[src/rtl/meteo_pkg.sv]
// Shared constants for the BME280 measurement sequencer: FSM encoding, register map,
// byte counts, raw-field slicing and the byte-controller command bundle.
package meteo_pkg;

  localparam logic [3:0] ST_IDLE    = 4'd0;
  localparam logic [3:0] ST_W_ADDR  = 4'd1;
  localparam logic [3:0] ST_W_REG   = 4'd2;
  localparam logic [3:0] ST_W_DATA  = 4'd3;
  localparam logic [3:0] ST_W_WAIT  = 4'd4;
  localparam logic [3:0] ST_R_ADDRW = 4'd5;
  localparam logic [3:0] ST_R_REG   = 4'd6;
  localparam logic [3:0] ST_R_ADDRR = 4'd7;
  localparam logic [3:0] ST_R_BYTE  = 4'd8;
  localparam logic [3:0] ST_LATCH   = 4'd9;
  localparam logic [3:0] ST_ABORT   = 4'd10;

  localparam logic [7:0] REG_CTRL_HUM  = 8'hF2;
  localparam logic [7:0] REG_CTRL_MEAS = 8'hF4;
  localparam logic [7:0] REG_DATA      = 8'hF7;

  localparam int NBYTES_PT  = 6;
  localparam int NBYTES_HUM = 8;

  // Byte offsets of each raw field inside the burst-read buffer
  localparam int PRESS_IDX = 0;
  localparam int TEMP_IDX  = 3;
  localparam int HUM_IDX   = 6;
  localparam int RAW_PT_W  = 20;
  localparam int RAW_HUM_W = 16;

  typedef struct packed {
    logic       start;
    logic       stop;
    logic       read;
    logic       write;
    logic       ack_in;
    logic [7:0] din;
  } cmd_t;

  // 20-bit raw word: msb, lsb and the upper nibble of xlsb
  function automatic logic [RAW_PT_W-1:0] raw20(input logic [7:0] msb,
                                                input logic [7:0] lsb,
                                                input logic [7:0] xlsb);
    return {msb, lsb, xlsb[7:4]};
  endfunction

endpackage

[src/rtl/meteo_rx_buf.sv]
// Indexed byte capture register file, cleared at the start of each measurement.
// One write per cycle, zero-latency packed readout (byte i at bits [8*i+:8]).
module meteo_rx_buf #(
  parameter int DEPTH = 8
) (
  input  logic               clk,
  input  logic               rst_n,
  input  logic               clr,
  input  logic               wr_en,
  input  logic [2:0]         wr_idx,
  input  logic [7:0]         wr_dat,
  output logic [DEPTH*8-1:0] bytes_dat
);

  logic [7:0] mem_q [DEPTH];

  always_ff @(posedge clk or negedge rst_n) begin
    if (!rst_n) begin
      for (int i = 0; i < DEPTH; i++) mem_q[i] <= 8'h00;
    end else begin
      for (int i = 0; i < DEPTH; i++) begin
        if (clr)
          mem_q[i] <= 8'h00;
        else if (wr_en && wr_idx == 3'(i))
          mem_q[i] <= wr_dat;
      end
    end
  end

  for (genvar g = 0; g < DEPTH; g++) begin : g_pack
    assign bytes_dat[8*g +: 8] = mem_q[g];
  end

endmodule

[src/rtl/meteo_i2c_seq.sv]
// BME280 forced-measurement sequencer driving i2c_master_byte_ctrl; one run per Start_i.
// Registered outputs; each command holds until CmdAck_i. METEO_HUM_EN adds humidity.
module meteo_i2c_seq
  import meteo_pkg::*;
#(
  parameter logic [6:0]  SLAVE_ADDR = 7'h76,
  parameter logic [7:0]  CTRL_MEAS  = 8'h25,
  parameter logic [7:0]  CTRL_HUM   = 8'h01,
  parameter logic [15:0] CONV_WAIT  = 16'd10000
) (
  input  logic        Clk_i,
  input  logic        Rst_n_i,
  input  logic        Start_i,
  output logic        Start_o,
  output logic        Stop_o,
  output logic        Read_o,
  output logic        Write_o,
  output logic        AckIn_o,
  output logic [7:0]  Din_o,
  input  logic        CmdAck_i,
  input  logic        AckOut_i,
  input  logic [7:0]  Dout_i,
  input  logic        Al_i,
  output logic        Enable_i2c_o,
  output logic [19:0] Press_o,
  output logic [19:0] Temp_o,
`ifdef METEO_HUM_EN
  output logic [15:0] Hum_o,
`endif
  output logic        Valid_o,
  output logic        ErrFlag_o
);

`ifdef METEO_HUM_EN
  localparam int NBYTES = NBYTES_HUM;
  localparam int WR_LEN = 4;
`else
  localparam int NBYTES = NBYTES_PT;
  localparam int WR_LEN = 2;
`endif
  localparam logic [1:0]  WR_LAST   = 2'(WR_LEN - 1);
  localparam logic [2:0]  RD_LAST   = 3'(NBYTES - 1);
  localparam logic [15:0] WAIT_LAST = (CONV_WAIT == 16'd0) ? 16'd0 : CONV_WAIT - 16'd1;

  logic [3:0]          state_q;
  logic [15:0]         wait_cnt_q;
  logic [1:0]          wr_idx_q;
  logic [2:0]          rd_idx_q;
  cmd_t                cmd_q, cmd_nxt;
  logic [19:0]         press_q, temp_q;
  logic                valid_q, err_q, en_q;
  logic [7:0]          wr_entry;
  logic                wr_last, rd_last, cmd_busy, cmd_issue, cmd_done, nack, accept, rx_wr;
  logic [NBYTES*8-1:0] rx_dat;

  assign wr_last   = (wr_idx_q == WR_LAST);
  assign rd_last   = (rd_idx_q == RD_LAST);
  assign cmd_busy  = cmd_q.start | cmd_q.stop | cmd_q.read | cmd_q.write;
  assign cmd_issue = cmd_nxt.start | cmd_nxt.stop | cmd_nxt.read | cmd_nxt.write;
  assign cmd_done  = cmd_busy && CmdAck_i;
  assign nack      = cmd_done && cmd_q.write && AckOut_i;
  // A Start_i landing on the Valid_o cycle is dropped on purpose
  assign accept    = (state_q == ST_IDLE) && Start_i && !valid_q && !Al_i;
  assign rx_wr     = (state_q == ST_R_BYTE) && cmd_q.read && CmdAck_i;

  // Write list is consumed as (register, value) pairs in a single transaction
  always_comb begin
    wr_entry = 8'h00;
`ifdef METEO_HUM_EN
    case (wr_idx_q)
      2'd0:    wr_entry = REG_CTRL_HUM;
      2'd1:    wr_entry = CTRL_HUM;
      2'd2:    wr_entry = REG_CTRL_MEAS;
      default: wr_entry = CTRL_MEAS;
    endcase
`else
    wr_entry = wr_idx_q[0] ? CTRL_MEAS : REG_CTRL_MEAS;
`endif
  end

  always_comb begin
    cmd_nxt = '0;
    case (state_q)
      ST_W_ADDR: begin
        cmd_nxt.start = 1'b1;
        cmd_nxt.write = 1'b1;
        cmd_nxt.din   = {SLAVE_ADDR, 1'b0};
      end
      ST_W_REG, ST_W_DATA: begin
        cmd_nxt.write = 1'b1;
        cmd_nxt.stop  = (state_q == ST_W_DATA) && wr_last;
        cmd_nxt.din   = wr_entry;
      end
      ST_R_ADDRW: begin
        cmd_nxt.start = 1'b1;
        cmd_nxt.write = 1'b1;
        cmd_nxt.din   = {SLAVE_ADDR, 1'b0};
      end
      ST_R_REG: begin
        cmd_nxt.write = 1'b1;
        cmd_nxt.din   = REG_DATA;
      end
      ST_R_ADDRR: begin
        cmd_nxt.start = 1'b1;
        cmd_nxt.write = 1'b1;
        cmd_nxt.din   = {SLAVE_ADDR, 1'b1};
      end
      ST_R_BYTE: begin
        cmd_nxt.read   = 1'b1;
        cmd_nxt.ack_in = rd_last;
        cmd_nxt.stop   = rd_last;
      end
      ST_ABORT: cmd_nxt.stop = 1'b1;
      default: ;
    endcase
  end

  meteo_rx_buf #(.DEPTH(NBYTES)) u_rx_buf (
    .clk       (Clk_i),
    .rst_n     (Rst_n_i),
    .clr       (accept),
    .wr_en     (rx_wr),
    .wr_idx    (rd_idx_q),
    .wr_dat    (Dout_i),
    .bytes_dat (rx_dat)
  );

  always_ff @(posedge Clk_i or negedge Rst_n_i) begin
    if (!Rst_n_i) begin
      state_q    <= ST_IDLE;
      wait_cnt_q <= 16'd0;
      wr_idx_q   <= 2'd0;
      rd_idx_q   <= 3'd0;
      cmd_q      <= '0;
      press_q    <= 20'd0;
      temp_q     <= 20'd0;
      valid_q    <= 1'b0;
      err_q      <= 1'b0;
      en_q       <= 1'b0;
    end else begin
      valid_q <= 1'b0;
      if (Al_i) begin
        // Bus lost: no STOP, the winning master owns the bus
        state_q    <= ST_IDLE;
        cmd_q      <= '0;
        wait_cnt_q <= 16'd0;
        en_q       <= 1'b0;
        err_q      <= 1'b1;
      end else if (nack) begin
        state_q <= ST_ABORT;
        cmd_q   <= '0;
      end else if (cmd_done) begin
        cmd_q <= '0;
        case (state_q)
          ST_W_ADDR: state_q <= ST_W_REG;
          ST_W_REG: begin
            wr_idx_q <= wr_idx_q + 2'd1;
            state_q  <= ST_W_DATA;
          end
          ST_W_DATA: begin
            if (wr_last) begin
              wait_cnt_q <= 16'd0;
              state_q    <= ST_W_WAIT;
            end else begin
              wr_idx_q <= wr_idx_q + 2'd1;
              state_q  <= ST_W_REG;
            end
          end
          ST_R_ADDRW: state_q <= ST_R_REG;
          ST_R_REG:   state_q <= ST_R_ADDRR;
          ST_R_ADDRR: begin
            rd_idx_q <= 3'd0;
            state_q  <= ST_R_BYTE;
          end
          ST_R_BYTE: begin
            if (rd_last) state_q <= ST_LATCH;
            else         rd_idx_q <= rd_idx_q + 3'd1;
          end
          ST_ABORT: begin
            err_q   <= 1'b1;
            en_q    <= 1'b0;
            state_q <= ST_IDLE;
          end
          default: state_q <= ST_IDLE;
        endcase
      end else if (cmd_issue && !cmd_busy) begin
        cmd_q <= cmd_nxt;
      end else begin
        case (state_q)
          ST_IDLE: begin
            if (accept) begin
              err_q    <= 1'b0;
              en_q     <= 1'b1;
              wr_idx_q <= 2'd0;
              rd_idx_q <= 3'd0;
              state_q  <= ST_W_ADDR;
            end
          end
          ST_W_WAIT: begin
            if (wait_cnt_q >= WAIT_LAST) begin
              wait_cnt_q <= 16'd0;
              state_q    <= ST_R_ADDRW;
            end else begin
              wait_cnt_q <= wait_cnt_q + 16'd1;
            end
          end
          ST_LATCH: begin
            press_q <= raw20(rx_dat[8*PRESS_IDX +: 8], rx_dat[8*(PRESS_IDX+1) +: 8],
                             rx_dat[8*(PRESS_IDX+2) +: 8]);
            temp_q  <= raw20(rx_dat[8*TEMP_IDX +: 8], rx_dat[8*(TEMP_IDX+1) +: 8],
                             rx_dat[8*(TEMP_IDX+2) +: 8]);
            valid_q <= 1'b1;
            en_q    <= 1'b0;
            state_q <= ST_IDLE;
          end
          default: ;
        endcase
      end
    end
  end

`ifdef METEO_HUM_EN
  logic [RAW_HUM_W-1:0] hum_q;
  always_ff @(posedge Clk_i or negedge Rst_n_i) begin
    if (!Rst_n_i)
      hum_q <= '0;
    else if (!Al_i && !cmd_busy && state_q == ST_LATCH)
      hum_q <= {rx_dat[8*HUM_IDX +: 8], rx_dat[8*(HUM_IDX+1) +: 8]};
  end
  assign Hum_o = hum_q;
  logic unused_bits;
  assign unused_bits = ^{rx_dat[8*(PRESS_IDX+2) +: 4], rx_dat[8*(TEMP_IDX+2) +: 4]};
`else
  logic unused_bits;
  assign unused_bits = ^{rx_dat[8*(PRESS_IDX+2) +: 4], rx_dat[8*(TEMP_IDX+2) +: 4], CTRL_HUM};
`endif

  assign Start_o      = cmd_q.start;
  assign Stop_o       = cmd_q.stop;
  assign Read_o       = cmd_q.read;
  assign Write_o      = cmd_q.write;
  assign AckIn_o      = cmd_q.ack_in;
  assign Din_o        = cmd_q.din;
  assign Enable_i2c_o = en_q;
  assign Press_o      = press_q;
  assign Temp_o       = temp_q;
  assign Valid_o      = valid_q;
  assign ErrFlag_o    = err_q;

endmodule

[config.mk]
export PLATFORM = asap7
export DESIGN_NAME = meteo_i2c_seq
export DESIGN_NICKNAME = d
export VERILOG_FILES = /design/src/rtl/meteo_pkg.sv /design/src/rtl/meteo_rx_buf.sv /design/src/rtl/meteo_i2c_seq.sv
export SDC_FILE = /design/constraint.sdc
export NUM_CORES = 1
export LEC_CHECK = 0
export BUFFER_PORTS_ARGS = -buffer_cell BUFx4_ASAP7_75t_R
export CAP_MARGIN = 20
export CORE_ASPECT_RATIO = 1.75
export CORE_UTILIZATION = 35
export CORNER = WC
export DETAILED_ROUTE_END_ITERATION = 16
export GPL_TIMING_DRIVEN = 0
export PLACE_DENSITY = 0.56
export SYNTH_ARGS = -nofsm -noshare
export SYNTH_HDL_FRONTEND = slang
export SYNTH_HIERARCHICAL = 1
export SYNTH_MINIMUM_KEEP_SIZE = 0
export SYNTH_SLANG_ARGS = --single-unit
[constraint.sdc]
# times in ps, capacitances in fF
create_clock -name Clk_i -period 1320 [get_ports Clk_i]
set_input_delay 198 -clock Clk_i [delete_from_list [all_inputs] [get_ports Clk_i]]
set_output_delay 198 -clock Clk_i [all_outputs]
set_load 5 [all_outputs]
[asap7_excerpts/config.mk]
# Excerpt of asap7/config.mk
# The design's config.mk overrides what is set with ?=.
export DONT_USE_CELLS          = *x1p*_ASAP7* *xp*_ASAP7*
export DONT_USE_CELLS          += SDF* ICG*
export IO_PLACER_H             ?= M4
export IO_PLACER_V             ?= M5
export PLACE_DENSITY ?= 0.60
export MIN_ROUTING_LAYER       ?= M2
export MIN_CLK_ROUTING_LAYER   ?= M4
export MAX_ROUTING_LAYER       ?= M7
[asap7_excerpts/tech.lef]
# Excerpt of asap7/lef/asap7_tech_1x_201209.lef
LAYER M2
  TYPE ROUTING ;
  DIRECTION HORIZONTAL ;
  WIDTH 0.018 ;
  PITCH 0.045 0.036 ;
END M2
LAYER M3
  TYPE ROUTING ;
  DIRECTION VERTICAL ;
  PITCH 0.036 ;
  WIDTH 0.018 ;
END M3
LAYER M4
  TYPE ROUTING ;
  DIRECTION HORIZONTAL ;
  PITCH 0.048 ;
  WIDTH 0.024 ;
END M4
LAYER M5
  TYPE ROUTING ;
  DIRECTION VERTICAL ;
  PITCH 0.048 ;
  WIDTH 0.024 ;
END M5
LAYER M6
  TYPE ROUTING ;
  DIRECTION HORIZONTAL ;
  PITCH 0.064 ;
  WIDTH 0.032 ;
END M6
LAYER M7
  TYPE ROUTING ;
  DIRECTION VERTICAL ;
  PITCH 0.064 ;
  WIDTH 0.032 ;
  TYPE ROUTING ;
  DIRECTION VERTICAL ;
END M7
# Excerpt of asap7/lef/asap7sc7p5t_28_R_1x_220121a.lef
SITE asap7sc7p5t
  CLASS CORE ;
  SIZE 0.054 BY 0.270 ;
END asap7sc7p5t
[asap7_excerpts/setRC.tcl]
# Excerpt of asap7/setRC.tcl
# Resistance in kohm and capacitance in fF, per um of wire. Final timing uses extracted values instead.
set_layer_rc -layer M2 -resistance 4.62311E-02 -capacitance 1.84542E-01
set_layer_rc -layer M3 -resistance 3.63251E-02 -capacitance 1.53955E-01
set_layer_rc -layer M4 -resistance 2.03083E-02 -capacitance 1.89434E-01
set_layer_rc -layer M5 -resistance 1.93005E-02 -capacitance 1.71593E-01
set_layer_rc -layer M6 -resistance 1.18619E-02 -capacitance 1.76146E-01
set_layer_rc -layer M7 -resistance 1.25311E-02 -capacitance 1.47030E-01
set_wire_rc -signal -resistance 3.23151E-02 -capacitance 1.73323E-01
set_wire_rc -clock -resistance 5.13971E-02 -capacitance 1.44549E-01
[asap7_excerpts/cells.lib]
/* Parts of the Liberty data used for synthesis and timing (excerpt, values as in the source).
   Cells: for some kinds of gate, the type with the most total area after synthesis (run 1). Some
   cells of the worst setup path after synthesis (run 1) are included. Some of that path's arcs have
   their delay table, in full. Units and nominal conditions, the same in each file, are given once.
   Everything else is left out. */
/* asap7/lib/NLDM/asap7sc7p5t_AO_RVT_SS_nldm_211120.lib.gz */
library (asap7sc7p5t_AO_RVT_SS_nldm_211120) {
  delay_model : table_lookup;
  capacitive_load_unit (1,ff);
  leakage_power_unit : "1pW";
  time_unit : "1ps";
  voltage_unit : "1V";
  nom_temperature : 100;
  nom_voltage : 0.63;
  operating_conditions (PVT_0P63V_100C) {
    process : 1;
    temperature : 100;
    voltage : 0.63;
  }
  lu_table_template (delay_template_7x7_x1) {
    variable_1 : input_net_transition;
    variable_2 : total_output_net_capacitance;
  }
  cell (AO21x1_ASAP7_75t_R) {
    area : 0.08748;
    leakage_power () {
      value : 1595.57;
    }
    pin (Y) {
      direction : output;
      function : "(A1 * A2) + (B)";
    }
    pin (A1) {
      direction : input;
      capacitance : 0.514506;
    }
    pin (A2) {
      direction : input;
      capacitance : 0.528252;
    }
    pin (B) {
      direction : input;
      capacitance : 0.529141;
    }
  }
  cell (AOI21x1_ASAP7_75t_R) {
    area : 0.11664;
    pin (Y) {
      direction : output;
      function : "(!A1 * !B) + (!A2 * !B)";
      timing () {
        related_pin : "A1";
        timing_sense : negative_unate;
        timing_type : combinational;
        cell_rise (delay_template_7x7_x1) {
          index_1 ("5, 10, 20, 40, 80, 160, 320");
          index_2 ("0.36, 0.72, 1.44, 2.88, 5.76, 11.52, 23.04");
          values ( \
            "12.0445, 14.5027, 19.2358, 28.4941, 46.7844, 83.2488, 156.093", \
            "13.2334, 15.7095, 20.5111, 29.8034, 48.1686, 84.6802, 157.545", \
            "15.4834, 18.0804, 22.9073, 32.2839, 50.7573, 87.3244, 160.186", \
            "18.338, 21.5428, 27.2015, 37.0366, 55.6323, 92.2663, 165.26", \
            "22.2582, 26.2221, 33.3225, 45.2268, 65.6688, 102.351, 175.213", \
            "27.0795, 32.3916, 41.392, 56.5063, 81.243, 122.279, 195.439", \
            "33.5849, 40.2557, 51.9397, 71.538, 102.862, 152.812, 235.795" \
          );
        }
      }
    }
    pin (A1) {
      direction : input;
      capacitance : 1.02945;
    }
    pin (A2) {
      direction : input;
      capacitance : 0.885352;
    }
    pin (B) {
      direction : input;
      capacitance : 1.06635;
    }
  }
}
/* asap7/lib/NLDM/asap7sc7p5t_INVBUF_RVT_SS_nldm_220122.lib.gz */
library (asap7sc7p5t_INVBUF_RVT_SS_nldm_211120) {
  lu_table_template (delay_template_7x7_x1) {
    variable_1 : input_net_transition;
    variable_2 : total_output_net_capacitance;
  }
  cell (INVx1_ASAP7_75t_R) {
    area : 0.04374;
    leakage_power () {
      value : 707.158;
    }
    pin (Y) {
      direction : output;
      function : "!A";
      timing () {
        related_pin : "A";
        timing_sense : negative_unate;
        timing_type : combinational;
        cell_fall (delay_template_7x7_x1) {
          index_1 ("5, 10, 20, 40, 80, 160, 320");
          index_2 ("0.72, 1.44, 2.88, 5.76, 11.52, 23.04, 46.08");
          values ( \
            "8.10077, 11.6397, 18.61, 32.5206, 60.4052, 116.053, 227.272", \
            "10.0385, 13.475, 20.5114, 34.4091, 62.2385, 117.783, 229.035", \
            "13.3213, 17.2632, 24.2587, 38.2193, 66.037, 121.527, 232.688", \
            "17.9629, 23.5335, 31.9242, 45.8725, 73.6283, 129.002, 240.03", \
            "24.2246, 32.2549, 44.0278, 61.344, 89.3587, 144.255, 254.776", \
            "32.7812, 43.8698, 60.0924, 84.6722, 119.795, 176.055, 286.655", \
            "43.8774, 59.4999, 82.2933, 116.631, 166.354, 236.966, 349.355" \
          );
        }
      }
    }
    pin (A) {
      direction : input;
      capacitance : 0.578766;
    }
  }
}
/* asap7/lib/NLDM/asap7sc7p5t_OA_RVT_SS_nldm_211120.lib.gz */
library (asap7sc7p5t_OA_RVT_SS_nldm_211120) {
  cell (OAI21x1_ASAP7_75t_R) {
    area : 0.11664;
    leakage_power () {
      value : 1909.21;
    }
    pin (Y) {
      direction : output;
      function : "(!A1 * !A2) + (!B)";
    }
    pin (A1) {
      direction : input;
      capacitance : 1.02824;
    }
    pin (A2) {
      direction : input;
      capacitance : 0.874367;
    }
    pin (B) {
      direction : input;
      capacitance : 1.16756;
    }
  }
}
/* asap7/lib/NLDM/asap7sc7p5t_SEQ_RVT_SS_nldm_220123.lib */
library (asap7sc7p5t_SEQ_RVT_SS_nldm_220123) {
  cell (DFFASRHQNx1_ASAP7_75t_R) {
    area : 0.37908;
    leakage_power () {
      value : 4004.39;
    }
    pin (QN) {
      direction : output;
      function : "IQN";
    }
    pin (CLK) {
      direction : input;
      capacitance : 0.433982;
    }
    pin (D) {
      direction : input;
      capacitance : 0.527811;
    }
    pin (RESETN) {
      direction : input;
      capacitance : 0.704025;
    }
    pin (SETN) {
      direction : input;
      capacitance : 1.02641;
    }
    ff (IQN,IQNN) {
      clear : "!SETN";
      clocked_on : "CLK";
      next_state : "!D";
      preset : "!RESETN";
    }
  }
}
/* asap7/lib/NLDM/asap7sc7p5t_SIMPLE_RVT_SS_nldm_211120.lib.gz */
library (asap7sc7p5t_SIMPLE_RVT_SS_nldm_211120) {
  lu_table_template (delay_template_7x7_x1) {
    variable_1 : input_net_transition;
    variable_2 : total_output_net_capacitance;
  }
  cell (AND2x2_ASAP7_75t_R) {
    area : 0.08748;
    pin (Y) {
      direction : output;
      function : "(A * B)";
      timing () {
        related_pin : "B";
        timing_sense : positive_unate;
        timing_type : combinational;
        cell_rise (delay_template_7x7_x1) {
          index_1 ("5, 10, 20, 40, 80, 160, 320");
          index_2 ("1.44, 2.88, 5.76, 11.52, 23.04, 46.08, 92.16");
          values ( \
            "27.9971, 33.6814, 43.6938, 62.556, 99.6417, 173.513, 321.044", \
            "29.6422, 35.3243, 45.3045, 64.2141, 101.282, 175.126, 322.664", \
            "32.8624, 38.5289, 48.544, 67.4141, 104.511, 178.392, 325.949", \
            "39.1545, 44.7979, 54.791, 73.6516, 110.788, 184.788, 332.309", \
            "48.3686, 54.1786, 64.3634, 83.3068, 120.4, 194.307, 341.884", \
            "61.0362, 67.081, 77.093, 96.362, 133.583, 207.427, 354.98", \
            "77.367, 84.0879, 94.6544, 113.627, 150.68, 225.064, 372.528" \
          );
        }
      }
    }
    pin (A) {
      direction : input;
      capacitance : 0.447496;
    }
    pin (B) {
      direction : input;
      capacitance : 0.490388;
    }
  }
  cell (OR3x1_ASAP7_75t_R) {
    area : 0.08748;
    leakage_power () {
      value : 1201.74;
    }
    pin (Y) {
      direction : output;
      function : "(A) + (B) + (C)";
    }
    pin (A) {
      direction : input;
      capacitance : 0.549179;
    }
    pin (B) {
      direction : input;
      capacitance : 0.510903;
    }
    pin (C) {
      direction : input;
      capacitance : 0.511424;
    }
  }
}
; ---- Cells and area after synthesis (run 1), for the excerpt's cell types
[synth_cells_by_type]
columns = cell_type, n, total_area_um2
row1 = DFFASRHQNx1, 123, 46.627
row2 = OAI21x1, 58, 6.765
row3 = INVx1, 127, 5.555
row4 = AO21x1, 59, 5.161
row5 = OR3x1, 49, 4.287
row6 = AND2x2, 8, 0.700
row7 = AOI21x1, 4, 0.467
row8 = types not in the excerpt (37), 231, 23.722
row9 = total, 659, 93.283

; ---- Worst setup path after synthesis (run 1), arc by arc
; No wires, ideal clock.
[synth_path_start]
path_kind = in2reg
input_arrival_ps = 198.0
[synth_arcs]
columns = cell_type, arc, edges, input_transition_ps, load_fF, arc_delay_ps, out_arrival_ps
row1 = INVx1, A->Y, rise->fall, 0.0, 3.58, 20.1, 218.1
row2 = OR2x2, A->Y, fall->fall, 37.8, 3.18, 49.8, 267.9
row3 = BUFx4f, A->Y, fall->fall, 26.4, 7.73, 40.9, 308.8
row4 = OR5x1, D->Y, fall->fall, 26.5, 1.03, 76.7, 385.6
row5 = AOI21x1, A1->Y, fall->rise, 29.6, 2.47, 31.8, 417.4
row6 = AND2x2, B->Y, rise->rise, 51.2, 1.06, 40.2, 457.6
row7 = AO21x1, A2->Y, rise->rise, 18.2, 0.53, 27.2, 484.8
[synth_path_end]
arrival_time_ps = 484.8
required_ps = 1285.1
setup_slack_ps = 800.2

==> results of run 1 <==
[critical path, delay by kind of cell, from the launching register on]
kind / cells / cell delay (ps)
buffers and inverters: 3 / 120
flip-flops: 1 / 101
[flip-flops by register name, indices dropped and copies added (netlist names)]
name                count
u_rx_buf/bytes_dat     40
Din_o                   4
Press_o                20
rd_idx_q                3
AckIn_o                 1
Enable_i2c_o            1
Temp_o                 20
state_q                 4
Valid_o                 1
wait_cnt_q             14
Start_o                 1
Stop_o                  1
Write_o                 1
Read_o                  1
wr_idx_q                2
ErrFlag_o               1
[power by group]
group | internal (W) | leakage [nW] | switching, W
combinational | 0.0000601 | 940 | 0.0000739
clock | 0.0000579 | 102 | 0.0000331
sequential | 0.0000876 | 254 | 0.0000129
[cell type report]
| cell class | count | area share, % |
|---|---|---|
| multi-input combinational | 339 | 30.9 |
| timing repair buffer | 72 | 7.23 |
| clock inverter | 6 | 0.421 |
| tap | 154 | 4.05 |
| buffer | 46 | 4.25 |
| clock buffer | 26 | 4.22 |
| tie | 115 | 4.54 |
| sequential | 115 | 39.3 |
| inverter | 125 | 5.06 |
[how the worst max path moves through the flow]
stage                         from           to  depth (start not counted)
after floorplan           CmdAck_i  wr_idx_q[0]                          7
after global placement    CmdAck_i   state_q[0]                          7
after detailed placement  CmdAck_i   state_q[0]                          7
after CTS                  Write_o     Din_o[5]                          3
after global routing       Write_o     Din_o[2]                          3
final                      Write_o     Din_o[5]                          3
[routing by layer]
layer,vias up,track usage (%),wire length [um]
M5,0,1.98,36
M6,0,0,0
M4,37,2.52,127
M1,2344,-,-
M7,-,0,0
M2,3447,14.7,658
M3,262,16.8,1050
[through the flow]
step	worst slack [ps]	total power (W)
after floorplan	800	0.000196
after global placement	719	0.000237
after detailed placement	720	0.000238
after CTS	769	0.000330
after global routing	758	0.000339
final	777	0.000327
==> key figures, run 1 <==
Status
  – Status: completed

CTS
  – Clk sinks: 115
  – Root Driver: BUFx4
  – Clk slew on worst S/H paths: 21 ps
  – Worst skew pair latency: 123 ps
  – Postcts setup bufs: 0
  – PostCTS Resize Cnt: 0
  – Clock Tree Buf Depth: 2
  – Total CTS buffers: 17
  – TritonCTS clock tree: done
  – H-tree Lvls: 4
  – Cts hold-fix bufs: 0

Worst setup path
  – R2R Setup Slk: 800 ps
  – Slowest stage delay, CP: 101 ps
  – Data arrival time of the worst path: 345 ps
  – Worst EP required: 1122 ps
  – CP cell instances: INVx1 > BUFx2 > BUFx4
  – Slowest CP cell: DFFASRHQNx1
  – Critical path type: flip-flop to output pin
  – Setup crit start kind: flip-flop
  – Critical Path Fanout Max: 5
  – R2R cell count: 9
  – RR Endpoint: u_rx_buf/bytes_dat[13]
  – RR Startpoint: state_q[3]
  – Worst Setup End Kind: output pin

Finish
  – Layout Nets: 845
  – Storage cell area: 43.6 sq um
  – Finished Cell Area: 111 sq um
  – Area grow syn2layout: 25.6%
  – Commonest cells after routing, fill and taps aside: INVx1 (119), DFFASRHQNx1 (115), TIEHIx1 (115)
  – N_diodes: 0
  – Share of layout cells above drive strength 1: 24.8%
  – Footprint of the multi-input gates: 34.2 sq um
  – Final Core Density: 44.7%
  – Post-layout instance count excluding filler cells: 998
  – # fillers: 1317
  – Commonest non-fill, non-tap cell in the layout: INVx1

Detailed routing
  – Vias post-DR: 6090
  – Drt pass-1 iters: 3
  – Routed vias/inst: 6.10
  – WL/cell: 1.87 um
  – First DRT Iteration DRCs: 180
  – Drt drc: 0
  – Total Wirelength: 1870 um
  – Antenna-violating nets left: 0

GRT
  – GR Util All Layers: 7.43%
  – First-pass GRT wire length: 3000 um
  – Vias in the first global route: 5820
  – Overflow after GRT: 0
  – Largest net degree at the start of global routing: 33

Synth
  – Netlist Area Pre-Place: 88.3 sq um
  – Syn_area_per_cell: 0.141 sq um
  – Post-synthesis cell count: 627
  – Synth warn: 33

Timing
  – Post-layout min period: 543 ps
  – Slew Limit Fails: 0
  – Max-slew headroom: 51.2%
  – Period Utilization, post-route: 41.2%
  – Setup TNS: 0 ps
  – Clock Skews: 7.91 ps
  – Final setup violation count: 0
  – Hold Violations, Final: 0
  – Min Hold Slack: 82.2 ps
  – RSZ-0062 raised after global routing: no
  – Fmax: 1.84 GHz
  – Least-Margin Pin Slew: 156 ps

Floorplan
  – Row count: 77
  – Top Ports: 70
  – Die area: 322 sq um
  – Effective utilization at floorplan: 35.6%
  – Core Box Area: 248 sq um
  – Die height: 23.0 um
  – Die width: 14.0 um

Flow run
  – Total of max-cap violations: 0

Power
  – Peak VDD IR: 0.000917 V
  – Power Density: 2950 mW/mm^2
  – Leak Pwr: 1300 nW

Place
  – Hpwl dp: 1410 um
  – PortBufs: 69
  – Placed cells: 966
  – Placer Congestion: 0.535
  – Placed cell areas: 106 sq um

Worst hold path
  – Hold Crit Class: input port to async pin
Note: power is estimated with default switching activity, not from simulation.
==> run 2, diff against run 1 <==
clock period = 540 ps   (was 1320 ps; I/O delays follow)
==> key figures, run 2 (synthesis gave the netlist of run 1 again) <==
Status
  – Status: completed (unchanged)

Floorplan
  – Top Ports: 70 (unchanged)
  – Effective utilization at floorplan: 35.6% (unchanged)
  – Row count: 77 (unchanged)
  – Die height: 23.0 um (unchanged)
  – Die width: 14.0 um (unchanged)
  – Die area: 322 sq um (unchanged)
  – Core Box Area: 248 sq um (unchanged)

Detailed routing
  – Antenna-violating nets left: 0 (unchanged)
  – Vias post-DR: 6068 (was 6090)
  – WL/cell: 1.87 um (about the same)
  – Drt drc: 0 (unchanged)
  – Total Wirelength: 1870 um (about the same)
  – Drt pass-1 iters: 3 (unchanged)
  – Routed vias/inst: 6.07 (was 6.10)
  – First DRT Iteration DRCs: 192 (was 180)

Finish
  – Layout Nets: 847 (was 845)
  – Commonest non-fill, non-tap cell in the layout: INVx1 (unchanged)
  – Area grow syn2layout: 25.8% (was 25.6%)
  – N_diodes: 0 (unchanged)
  – Commonest cells after routing, fill and taps aside: INVx1 (118), DFFASRHQNx1 (115), TIEHIx1 (115) (was INVx1 (119), DFFASRHQNx1 (115), TIEHIx1 (115))
  – Max reg flops: 40 (unchanged)
  – Share of layout cells above drive strength 1: 25.1% (was 24.8%)

CTS
  – Root Driver: BUFx4 (unchanged)
  – H-tree Lvls: 4 (unchanged)
  – Total CTS buffers: 17 (unchanged)
  – Postcts setup bufs: 0 (unchanged)
  – Clk slew on worst S/H paths: 21 ps (about the same)
  – Worst skew pair latency: 123 ps (about the same)
  – TritonCTS clock tree: done (unchanged)
  – Clock Tree Buf Depth: 2 (unchanged)
  – Clk sinks: 115 (unchanged)

Power
  – Cell Int Power: 0.000503 W (was 0.000206 W)
  – Final Power: 0.000797 W (was 0.000327 W)
  – Clock power share: 27.9% (about the same)
  – Peak VDD IR: 0.00223 V (was 0.000917 V)
  – Reg power frac: 30.8% (about the same)
  – Leak Pwr: 1300 nW (about the same)
  – Switching pwr: 0.000293 W (was 0.000120 W)
  – Power Density: 7180 mW/mm^2 (was 2950 mW/mm^2)
  – Sw frac: 36.8% (was 36.7%)
  – Combinational power share: 41.2% (was 41.3%)

Worst setup path
  – Critical Path Fanout Max: 10 (was 5)
  – Critical path type: flip-flop to flip-flop (was flip-flop to output pin)
  – Data arrival time of the worst path: 604 ps (was 345 ps)
  – Worst EP required: 624 ps (was 1122 ps)
  – Worst Setup End Kind: flip-flop (was output pin)
  – Setup crit start kind: flip-flop (unchanged)

Flow run
  – Total of max-cap violations: 0 (unchanged)

Timing
  – Period Utilization, post-route: 96.3%
  – Setup TNS: 0 ps (unchanged)
  – Slew Limit Fails: 0 (unchanged)
  – Max-slew headroom: 40.3% (was 51.2%)
  – Fmax: 1.92 GHz
  – Clock Skews: 8.12 ps (was 7.91 ps)
  – RSZ-0062 raised after global routing: no (unchanged)
  – Hold Violations, Final: 0 (unchanged)
  – Final setup violation count: 0 (unchanged)
  – Least-Margin Pin Slew: 191 ps (was 156 ps)
  – Post-layout min period: 520 ps

GRT
  – Overflow after GRT: 0 (unchanged)
  – GR Util All Layers: 7.44% (was 7.43%)
  – First-pass GRT wire length: 3000 um (about the same)
  – Largest net degree at the start of global routing: 33 (unchanged)
  – Vias in the first global route: 5832 (was 5820)

Place
  – Placer Congestion: 0.535 (unchanged)
  – Hpwl dp: 1410 um (unchanged)
  – PortBufs: 69 (unchanged)

Worst hold path
  – Hold Crit Class: input port to async pin (unchanged)
==> run 2: final cells by class <==
type | instances | area, sq um
Buffer | 46 | 4.71
Clock buffer | 26 | 4.68
Clock inverter | 6 | 0.467
Fill cell | 1320 | 137
Inverter | 125 | 5.63
Multi-Input combinational cell | 339 | 34.2
Sequential cell | 115 | 43.6
Tap cell | 154 | 4.49
Tie cell | 115 | 5.03
Timing Repair Buffer | 74 | 8.16
==> run 2: power groups by stage <==
| stage | registers, W | logic [W] | clock network (W) |
|---|---|---|---|
| after global routing | 0.000249 | 0.000344 | 0.000234 |
| after floorplan | 0.000245 | 0.000232 | 0 |
| after global placement | 0.000250 | 0.000329 | 0 |
| final | 0.000246 | 0.000329 | 0.000223 |
| after CTS | 0.000247 | 0.000332 | 0.000226 |
| after detailed placement | 0.000250 | 0.000330 | 0 |
==> run 2: timing repair <==
action,in CTS,in global routing
hold buffers,2,0
endpoints found under the hold margin,27,0
setup endpoints to repair,0,5
gates resized for setup,0,1
==> run 2: final timing paths <==
check,cells after the start,slack (ps),to,startpoint
min,3,7,wait_cnt_q[12],Rst_n_i
min in group Clk_i,3,23,Enable_i2c_o,Al_i
max,9,20,u_rx_buf/bytes_dat[14],state_q[1]
min reg2reg,1,83,Din_o[6],Din_o[6]
max in group asynchronous,3,432,Press_o[4],Rst_n_i
max reg2reg,9,20,u_rx_buf/bytes_dat[14],state_q[1]
==> run 2: layer usage <==
metal	GRT usage [%]	wire length, um
M4	2.52	125
M3	16.9	1050
M2	14.7	662
M5	1.98	36
M7	0	0
M6	0	0
==> run 2: worst max-delay path, cell delays in order (launching register included) <==
cell         delay, ps
DFFASRHQNx1         99
BUFx3               52
AND4x1              49
BUFx2               51
AND3x1              53
BUFx6f              37
INVx4               13
OR4x1               64
BUFx6f              38
OAI21x1             20
==> run 2: per-stage QoR <==
step                      hold WS (ps)  cell area (sq um)  setup WS [ps]  utilization (%)  cells
final                             6.73                111           19.7             44.7   1000
after global placement            82.3                105           25.7             42.2    963
after floorplan                   52.8               93.2           57.3                -    740
after detailed placement          82.7                106           25.6             42.6    966
after global routing             0.429                111           1.87             44.7   1000
after CTS                         3.34                111           21.0             44.7   1000
==> run 3, diff against run 2 <==
RECOVER_POWER = 25   (was unset)
TNS_END_PERCENT = 50   (was unset)
==> key figures, run 3 (synthesis gave the netlist of run 1 again) <==
Power
  – Peak VDD IR: 0.00223 V (about the same)
  – Power Density: 7220 mW/mm^2 (was 7180 mW/mm^2)
  – Leak Pwr: 1280 nW (was 1300 nW)

Floorplan
  – Die height: 23.0 um (unchanged)
  – Row count: 77 (unchanged)
  – Top Ports: 70 (unchanged)
  – Core Box Area: 248 sq um (unchanged)
  – Die width: 14.0 um (unchanged)
  – Die area: 322 sq um (unchanged)
  – Effective utilization at floorplan: 35.6% (unchanged)

Detailed routing
  – Total Wirelength: 1870 um (about the same)
  – First DRT Iteration DRCs: 160 (was 192)
  – DR WL M3: 1050 um (unchanged)
  – WL/cell: 1.87 um (about the same)
  – Antenna-violating nets left: 0 (unchanged)
  – Drt drc: 0 (unchanged)
  – M4 routed WL: 123 um (was 125 um)
  – Drt pass-1 iters: 3 (unchanged)
  – Routed vias/inst: 6.08 (was 6.07)
  – Vias post-DR: 6084 (was 6068)
  – M2 wire length: 665 um (was 662 um)

Place
  – Hpwl dp: 1410 um (unchanged)
  – Placer Congestion: 0.535 (unchanged)
  – PortBufs: 69 (unchanged)
  – Placed cells: 966 (unchanged)

Timing
  – Max-slew headroom: 28.0% (was 40.3%)
  – Hold Violations, Final: 0 (unchanged)
  – Slew Limit Fails: 0 (unchanged)
  – Setup TNS: 0 ps (unchanged)
  – Final setup violation count: 0 (unchanged)
  – Clock Skews: 7.80 ps (was 8.12 ps)
  – Fmax: 1.92 GHz (about the same)
  – Period Utilization, post-route: 96.3% (about the same)
  – RSZ-0062 raised after global routing: no (unchanged)
  – Least-Margin Pin Slew: 230 ps (was 191 ps)
  – Post-layout min period: 520 ps (about the same)

Finish
  – Final Core Density: 44.4% (was 44.7%)
  – Share of layout cells above drive strength 1: 25.1% (unchanged)
  – Area grow syn2layout: 24.9% (was 25.8%)
  – Post-layout instance count excluding filler cells: 1000 (unchanged)
  – N_diodes: 0 (unchanged)
  – Commonest non-fill, non-tap cell in the layout: INVx1 (unchanged)
  – Commonest cells after routing, fill and taps aside: INVx1 (118), DFFASRHQNx1 (115), TIEHIx1 (115) (unchanged)
  – Layout Nets: 847 (unchanged)
  – Max reg flops: 40 (unchanged)
  – # fillers: 1328 (was 1320)

Worst setup path
  – Setup crit start kind: flip-flop (unchanged)
  – Top cell family by delay on the critical path: buffers and inverters (unchanged)
  – Crit path from: state_q[1] (unchanged)
  – Worst EP required: 624 ps (about the same)
  – Slowest stage delay, CP: 99 ps (about the same)
  – Critical Path End: u_rx_buf/bytes_dat[14] (unchanged)
  – Critical Path Stages: 9 (unchanged)
  – WP buf/inv: 5 (unchanged)
  – Data arrival time of the worst path: 604 ps (about the same)
  – R2R Setup Slk: 20 ps (about the same)
  – Critical path type: flip-flop to flip-flop (unchanged)
  – Worst Setup End Kind: flip-flop (unchanged)
  – Crit path top cell by count: BUFx6f (unchanged)
  – R2R cell count: 9 (unchanged)
  – RR Endpoint: u_rx_buf/bytes_dat[14] (unchanged)
  – RR Startpoint: state_q[1] (unchanged)
  – CP cell instances: BUFx3 > AND4x1 > BUFx2 > AND3x1 > BUFx6f > INVx4 > OR4x1 > BUFx6f > OAI21x1 (unchanged)
  – Slowest CP cell: DFFASRHQNx1 (unchanged)
  – Critical Path Fanout Max: 10 (unchanged)

GRT
  – Largest net degree at the start of global routing: 33 (unchanged)
  – First-pass GRT wire length: 3000 um (unchanged)
  – Vias in the first global route: 5832 (unchanged)
  – Overflow after GRT: 0 (unchanged)
  – GR Util All Layers: 7.44% (unchanged)

CTS
  – H-tree Lvls: 4 (unchanged)
  – Root Driver: BUFx4 (unchanged)
  – Clk slew on worst S/H paths: 21 ps (about the same)
  – TritonCTS clock tree: done (unchanged)
  – Clock Tree Buf Depth: 2 (unchanged)
  – Clk sinks: 115 (unchanged)
  – Total CTS buffers: 17 (unchanged)
  – Worst skew pair latency: 123 ps (about the same)

Status
  – Status: completed (unchanged)

Worst hold path
  – Hold Crit Class: input port to flip-flop (was input port to async pin)

Flow run
  – Total of max-cap violations: 0 (unchanged)
run 3: cell count changes in the layout (fill, tap and decap cells not counted):
cell / change
BUFx16f: -3
BUFx2: +3
BUFx4: +1
BUFx5: -1
run 3: final cells by class:
| cell class | instances | area (sq um) | area share, % |
|---|---|---|---|
| Clock inverter | 6 | 0.467 | 0.423 |
| Inverter | 125 | 5.63 | 5.10 |
| Tie cell | 115 | 5.03 | 4.56 |
| Tap cell | 154 | 4.49 | 4.07 |
| Timing Repair Buffer | 74 | 7.41 | 6.72 |
| Sequential cell | 115 | 43.6 | 39.5 |
| Buffer | 46 | 4.71 | 4.27 |
| Clock buffer | 26 | 4.68 | 4.24 |
| Multi-Input combinational cell | 339 | 34.2 | 31.1 |
run 3: repair_timing:
action / 4_1_cts / 5_1_grt
hold buffers: 2 / 0
resized for setup: 0 / 1
endpoints found under the setup margin: 0 / 5
endpoints found under the hold margin: 27 / 0
setup buffers: 0 / 0
run 3: worst register-to-register path, stage by stage, from the launching register on:
cell and delay (ps):
DFFASRHQNx1 99, BUFx3 52, AND4x1 49, BUFx2 51, AND3x1 54, BUFx6f 37
INVx4 15, OR4x1 65, BUFx6f 38, OAI21x1 21
run 3: report_power, final:
part	switching (W)	total (W)	internal [W]
logic	0.000181	0.000327	0.000146
clock network	0.0000810	0.000223	0.000141
registers	0.0000315	0.000246	0.000214
run 3: per-layer routing:
metal / track usage, % / up-vias / share of wire (%)
M7: 0 / - / 0
M6: 0 / 0 / 0
M5: 1.98 / 0 / 1.9
M4: 2.52 / 38 / 6.6
M3: 16.9 / 245 / 56
M2: 14.7 / 3453 / 36
M1: - / 2348 / -
run 3: through the flow:
| stage | hold WS [ps] | setup slack [ps] | power (W) | instance area [sq um] |
|---|---|---|---|---|
| CTS | 3.34 | 21.0 | 0.000805 | 111 |
| floorplan | 52.8 | 57.3 | 0.000477 | 93.2 |
| global route | 13.6 | 1.87 | 0.000826 | 110 |
| detailed placement | 82.7 | 25.6 | 0.000580 | 106 |
| global placement | 82.3 | 25.7 | 0.000578 | 105 |
| finish | 23.6 | 20.0 | 0.000796 | 110 |
run 3: how the worst min path moves through the flow:
stage	startpoint	endpoint	depth (start not counted)
after floorplan	Rst_n_i	AckIn_o	0
after global routing	Al_i	Enable_i2c_o	3
after CTS	Rst_n_i	wait_cnt_q[12]	3
after detailed placement	Din_o[6]	Din_o[6]	1
final	Al_i	Enable_i2c_o	3
after global placement	Din_o[6]	Din_o[6]	1
